--- src/rtl/xmem_arbiter.sv ---
// Two-master Wishbone classic arbiter for the shared 32-bit external-memory slave.
// Round-robin with bus hold, plus bounded-burst preemption on transaction boundaries.
module xmem_arbiter #(
    parameter int MAX_BURST = 16,
    parameter int CNT_BITS  = 5
) (
    input  logic        clk,
    input  logic        rst_n,
    input  logic [2:31] m0_adr_i,
    input  logic [0:31] m0_dat_i,
    output logic [0:31] m0_dat_o,
    input  logic        m0_we_i,
    input  logic [0:3]  m0_sel_i,
    input  logic        m0_stb_i,
    input  logic        m0_cyc_i,
    output logic        m0_ack_o,
    input  logic [2:31] m1_adr_i,
    input  logic [0:31] m1_dat_i,
    output logic [0:31] m1_dat_o,
    input  logic        m1_we_i,
    input  logic [0:3]  m1_sel_i,
    input  logic        m1_stb_i,
    input  logic        m1_cyc_i,
    output logic        m1_ack_o,
    output logic [2:31] s_adr_o,
    output logic [0:31] s_dat_o,
    input  logic [0:31] s_dat_i,
    output logic        s_we_o,
    output logic [0:3]  s_sel_o,
    output logic        s_stb_o,
    output logic        s_cyc_o,
    input  logic        s_ack_i,
    output logic [1:0]  grant,
    output logic [15:0] preempt_cnt
);

    // Encodings double as the one-hot grant output.
    typedef enum logic [1:0] {
        IDLE = 2'b00,
        G0   = 2'b01,
        G1   = 2'b10
    } state_t;

    state_t              state, state_next;
    logic                last, last_next;
    logic [CNT_BITS-1:0] burst_cnt;
    logic                burst_full;
    logic                other_cyc;
    logic                preempt;

    assign grant      = state;
    assign m0_dat_o   = s_dat_i;
    assign m1_dat_o   = s_dat_i;
    assign burst_full = (MAX_BURST > 0) && ((int'(burst_cnt) + 1) >= MAX_BURST);

    always_comb begin
        other_cyc = 1'b0;
        case (state)
            G0:      other_cyc = m1_cyc_i;
            G1:      other_cyc = m0_cyc_i;
            default: other_cyc = 1'b0;
        endcase
    end

    // Preemption is only taken on an ack cycle, so an in-flight transfer always completes.
    always_comb begin
        state_next = state;
        last_next  = last;
        preempt    = 1'b0;
        case (state)
            IDLE: begin
                if (m0_cyc_i && m1_cyc_i) state_next = last ? G0 : G1;
                else if (m0_cyc_i)        state_next = G0;
                else if (m1_cyc_i)        state_next = G1;
            end
            G0: begin
                if (!m0_cyc_i) begin
                    last_next  = 1'b0;
                    state_next = m1_cyc_i ? G1 : IDLE;
                end else if (s_ack_i && burst_full && m1_cyc_i) begin
                    preempt    = 1'b1;
                    last_next  = 1'b0;
                    state_next = G1;
                end
            end
            G1: begin
                if (!m1_cyc_i) begin
                    last_next  = 1'b1;
                    state_next = m0_cyc_i ? G0 : IDLE;
                end else if (s_ack_i && burst_full && m0_cyc_i) begin
                    preempt    = 1'b1;
                    last_next  = 1'b1;
                    state_next = G0;
                end
            end
            default: state_next = IDLE;
        endcase
    end

    always_ff @(posedge clk or negedge rst_n) begin
        if (!rst_n) begin
            state       <= IDLE;
            last        <= 1'b1;
            burst_cnt   <= '0;
            preempt_cnt <= '0;
        end else begin
            state <= state_next;
            last  <= last_next;
            if (state_next != state)
                burst_cnt <= '0;
            else if (s_ack_i && other_cyc && (burst_cnt != '1))
                burst_cnt <= burst_cnt + 1'b1;
            if (preempt && (preempt_cnt != '1))
                preempt_cnt <= preempt_cnt + 1'b1;
        end
    end

    always_comb begin
        s_adr_o  = '0;
        s_dat_o  = '0;
        s_we_o   = 1'b0;
        s_sel_o  = '0;
        s_stb_o  = 1'b0;
        s_cyc_o  = 1'b0;
        m0_ack_o = 1'b0;
        m1_ack_o = 1'b0;
        case (state)
            G0: begin
                s_adr_o  = m0_adr_i;
                s_dat_o  = m0_dat_i;
                s_we_o   = m0_we_i;
                s_sel_o  = m0_sel_i;
                s_stb_o  = m0_stb_i;
                s_cyc_o  = m0_cyc_i;
                m0_ack_o = s_ack_i;
            end
            G1: begin
                s_adr_o  = m1_adr_i;
                s_dat_o  = m1_dat_i;
                s_we_o   = m1_we_i;
                s_sel_o  = m1_sel_i;
                s_stb_o  = m1_stb_i;
                s_cyc_o  = m1_cyc_i;
                m1_ack_o = s_ack_i;
            end
            default: ;
        endcase
    end

endmodule

--- config.mk ---
export PLATFORM = asap7
export DESIGN_NAME = xmem_arbiter
export DESIGN_NICKNAME = d
export VERILOG_FILES = /design/src/rtl/xmem_arbiter.sv
export SDC_FILE = /design/constraint.sdc
export NUM_CORES = 1
export LEC_CHECK = 0
export BUFFER_PORTS_ARGS = -buffer_cell BUFx3_ASAP7_75t_R
export CORE_ASPECT_RATIO = 1.2
export CORE_MARGIN = 2.5
export CORE_UTILIZATION = 33
export CORNER = BC
export CTS_CLUSTER_SIZE = 40
export DETAILED_ROUTE_END_ITERATION = 10
export MAX_ROUTING_LAYER = M5
export PLACE_DENSITY = 0.8
export REMOVE_ABC_BUFFERS = 1
export SETUP_SLACK_MARGIN = 40.0
export SYNTH_ARGS = -nofsm -noshare
export SYNTH_HDL_FRONTEND = slang
export SYNTH_SLANG_ARGS = --single-unit
--- constraint.sdc ---
# times in ps, capacitances in fF
create_clock -name clk -period 205 [get_ports clk]
set_input_delay 41 -clock clk [delete_from_list [all_inputs] [get_ports clk]]
set_output_delay 41 -clock clk [all_outputs]
set_load 2 [all_outputs]
[Word level (Yosys, flattened, before mapping)]
Index checks and enable logic that the tools add are counted.
Operators by class
  magnitude comparators: 1
  multiplexer cells: 32
  add/subtract/negate cells: 3
  bitwise gates (word level): 0
  equal/unequal tests: 7
  reductions and logical operators: 11
  div/mod/pow operators: 0
  shift operators: 0
  multipliers: 0
Operators with widths (count)
  32-bit case mux with 2 select lines: 1
  30-bit case mux with 2 select lines: 1
  2-bit two-way mux: 9
  16-bit by 1-bit adder with 16-bit output (second input constant): 1
  16-bit inequality test (second input constant): 1
  1-bit case mux with 2 select lines: 6
  1-bit two-way mux: 11
  5-bit two-way mux: 2
  4-bit case mux with 2 select lines: 1
  1-bit logical AND: 7
  5-bit by 1-bit adder with 6-bit output (second input constant): 1
  6-bit by 5-bit >= comparator with 1-bit output (second input constant): 1
  3-bit inequality test (second input constant): 2
  2-bit case mux with 3 select lines: 1
  5-bit by 1-bit adder with 5-bit output (second input constant): 1
  5-bit inequality test (second input constant): 1
  2-bit nonzero test: 2
  3-bit AND reduction: 1
  2-bit by 1-bit == test with 1-bit output (second input constant): 1
  2-bit == test (second input constant): 1
  2-bit logical NOT: 1
  2-bit inequality test: 1
Storage, ports and cells
  input bits: 173
  RAM bits: 0
  memories: 0
  latch bits: 0
  bits in read-only memories: 0
  register bits after elaboration: 24
  word-level logic and storage cells: 58

[Logic depth before layout (Yosys ltp)]
  word-level depth: 9
  mapped depth: 7
  mapped depth without buffers: 5

[Worst setup path after synthesis]
OpenSTA, ideal clock, no wires.
  path type: register -> register
  from: register preempt_cnt[0]
  to: register preempt_cnt[9]
  setup time: 15.3 ps
  slack: -19.8 ps
  path buffers: 2
  period minus slack after synthesis: 224.8 ps
  cell stages (with the launch flop): 8
  arrival: 209.4 ps
  cell sequence: DFFASRHQNx1 -> OR4x2 -> OR5x1 -> BUFx6f -> OAI21x1 -> BUFx6f -> OR4x1 -> XNOR2x1
Between the ends
  longest elaborated chain between the ends: 2
RTL lines
  from (decl): RTL line 34  | output logic [15:0] preempt_cnt
  from (signal assigned): RTL line 114  | preempt_cnt <= preempt_cnt + 1'b1;
  parallel branches: the longest is 2 deep, another holds 16-bit by 1-bit adder with 16-bit output
Parallel ways; which one is timed is not known.
A chain may end at the register's enable or synchronous reset.

[Worst setup path after layout]
  from: register state[1] (netlist: grant[1])
  to: output port s_adr_o[27] (netlist bit)
Between the ends
  longest elaborated chain between the ends: 2
RTL lines
  from (decl): RTL line 44  | state_t state, state_next;
  from (signal assigned): RTL line 107  | state <= state_next;
  2-bit == test or 2-bit by 1-bit == test with 1-bit output (tied branches): RTL line 127  | case (state)
  30-bit case mux with 2 select lines (*): RTL line 127
  to (decl): RTL line 25  | output logic [2:31] s_adr_o,
Every way passes the cells marked *; elsewhere a longest branch is shown, timed or not.

==> flow_summary.json <==
{
  "die_area_um2": 239,
  "chipHeight_um": 16.4,
  "cp.depth": 5,
  "critPathTopFamily": "buffers and inverters",
  "start_kind": "register",
  "r2r_setup_slack_ps": -14,
  "num_vias": 4167,
  "htreeDepth": 1,
  "first_iter_violations": 96,
  "worst-setup-path-type": "register to output port",
  "drt_pre_antenna_iters": 4,
  "die_w_um": 14.5,
  "cts.sinks": 24,
  "relSlewSlack": 0.826,
  "ys_ff_latch": 24,
  "fmax_mhz": 4420,
  "yosysWarnings": 1,
  "slowest_delay_ps": 48,
  "hold_viol": 0,
  "cp_slowest_cell": "DFFASRHQNx1",
  "critPathArrivalTime_ps": 185,
  "grt_pass1_wl_um": 2780,
  "tritoncts": "done",
  "async_reset_ff_frac": 1.00,
  "finalNetCount": 724,
  "yosysMostFrequentCell": "BUFx2",
  "grt_max_degree": 30,
  "synth.area.top_cells": "DFFASRHQNx1 25%, AO22x1 25%, BUFx2 17%",
  "crit_chain": "BUFx3 > AND2x4 > BUFx4f > AO22x2 > BUFx6f",
  "fin_crit_sh": 1.10,
  "gp_congestion": 0.675,
  "cts.clk_slew.worst_paths_ps": 18,
  "portBuffers": 229,
  "dp_cells": 574,
  "synthTopCellsByCount": "83 x BUFx2, 69 x AO22x1, 25 x INVx1, 24 x DFFASRHQNx1",
  "clock_path_buffers": 2,
  "p_per_area_nw_per_um2": 10500,
  "wl_per_cell_um": 3.33,
  "totalPowerFinal_mw": 0.683,
  "grt_setup_unrepaired": "yes",
  "ir_drop_mv": 2.97,
  "status": "finished with violations",
  "maxSlewViolCount": 0,
  "start_util": 0.343,
  "synthFlopType": "DFFASRHQNx1",
  "violations": "negative setup slack",
  "crit_fanout": 14,
  "syn_inst": 296,
  "worstHoldPathType": "input port to asynchronous set/reset pin",
  "clock_skew_ps": 1.89,
  "cap_viol_max_count": 0,
  "ys_seq_area_frac": 0.253,
  "critPathRequiredTime_ps": 164,
  "grt_pass1_vias": 4207,
  "finalSetupViolCount": 83,
  "dpl.hpwl_um": 1780,
  "setup_ws_ps": -21.2,
  "yosysTopAreaCellShare": 0.253,
  "n_fill_cell": 521,
  "cts_root_buffer": "BUFx4",
  "ioPinCount": 326,
  "area_growth_pct": 80.3,
  "p_leak_nw": 47.7,
  "core_area_um2": 105,
  "cts_buffers": 3,
  "wl_um": 2100,
  "diodes": 0,
  "synth_cell_types": 30,
  "route.detailed.drc": 0,
  "stdcell_count": 631,
  "max_slew.worst_pin.slew_ps": 55.8,
  "netlist_area_um2": 35.9,
  "syn_area_per_cell_um2": 0.121,
  "crit_path_end_kind": "output port",
  "ant_nets": 0,
  "synth_top_area_cell": "DFFASRHQNx1",
  "rows": 41,
  "critPathBufInv": 3,
  "min_period_ps": 226,
  "reg2reg_depth": 8,
  "insertion_delay_ps": 40,
  "grtUsageTotal": 0.128,
  "drive_above_1_share": 0.707,
  "grt-ovfl-total": 0,
  "vias_per_cell": 6.60,
  "setup_tns_ps": -1370
}
## worst register-to-register path, delay by kind of cell (launching register included)
family | cells | stage delay (ps)
AO/OA/AOI/OAI | 2 | 33
XOR/XNOR | 2 | 48
AND/OR/NAND/NOR | 1 | 35
buffers and inverters | 3 | 47
flip-flops | 1 | 44
## state kept, by name (all words and copies together) (netlist names)
| name | flops |
|---|---|
| burst_cnt | 5 |
| grant | 2 |
| last | 1 |
| preempt_cnt | 16 |
## layout by cell type (no fill, tap or decap), drive strengths merged, types with 2 or more instances in the layout
cell type and n:
OR4 9, XNOR2 10, BUF 316, AO21 5, NAND2 4, OA211 5
AND4 4, AND3 8, AO22 69, OR3 13, OA21 2, AND2 5
TIEHI 24, INV 25, NOR2 4, AOI21 2, OR2 4, DFFASRHQN 24
AOI22 2, OAI21 9
## worst paths after layout
| check | startpoint | to |
|---|---|---|
| max | grant[1] | s_adr_o[27] |
| min in group clk | m0_cyc_i | grant[0] |
| min | rst_n | preempt_cnt[7] |
| max in group asynchronous | rst_n | last |
| max reg2reg | grant[0] | preempt_cnt[5] |
| min reg2reg | preempt_cnt[15] | preempt_cnt[15] |
## per-layer routing
metal | GRT usage | share of wire | vias up | routed length (um)
M1 | - | - | 1476 | -
M2 | 0.147 | 0.25 | 2069 | 533
M3 | 0.153 | 0.36 | 434 | 764
M4 | 0.164 | 0.30 | 188 | 639
M5 | 0.0343 | 0.078 | 0 | 164
M6 | - | 0 | 0 | 0
M7 | - | 0 | - | 0
## kinds of logic after synthesis
family,synth area share
compound gates,0.341
xor+xnor,0.0463
buf+inv,0.210
flops,0.253
other cells,0.00122
simple gates,0.148
## through the flow
step	setup slack, ps	utilization	area, um2	hold WS (ps)
after floorplan	-49.7	-	30.5	15.2
after detailed placement	1.33	0.533	55.8	42.3
final	-21.2	0.619	64.8	4.71
after global placement	3.58	0.533	55.8	41.7
after CTS	-19.4	0.590	61.7	5.13
after global routing	-26.7	0.619	64.8	5.04
## power by group
part	internal [mW]	switching (mW)
Combinational	0.287	0.185
Clock	0.0355	0.0498
Sequential	0.122	0.00351
## area by class of cell
type	instances	area, um2	share of cell area
multi-input cells	160	20.1	0.310
well taps	82	2.39	0.0369
inverters	25	1.27	0.0196
clock buffers	3	0.306	0.00473
tie cells	24	1.05	0.0162
flip-flops and latches	24	9.10	0.140
repair buffers	313	30.6	0.472
## repair_timing
item / in CTS / in global routing
gates cloned: 3 / 1
setup endpoints to repair: 102 / 110
pin swaps: 35 / 31
hold buffers: 0 / 0
setup buffers: 29 / 21
resized for setup: 73 / 37
Power figures use the tool's default switching activity.
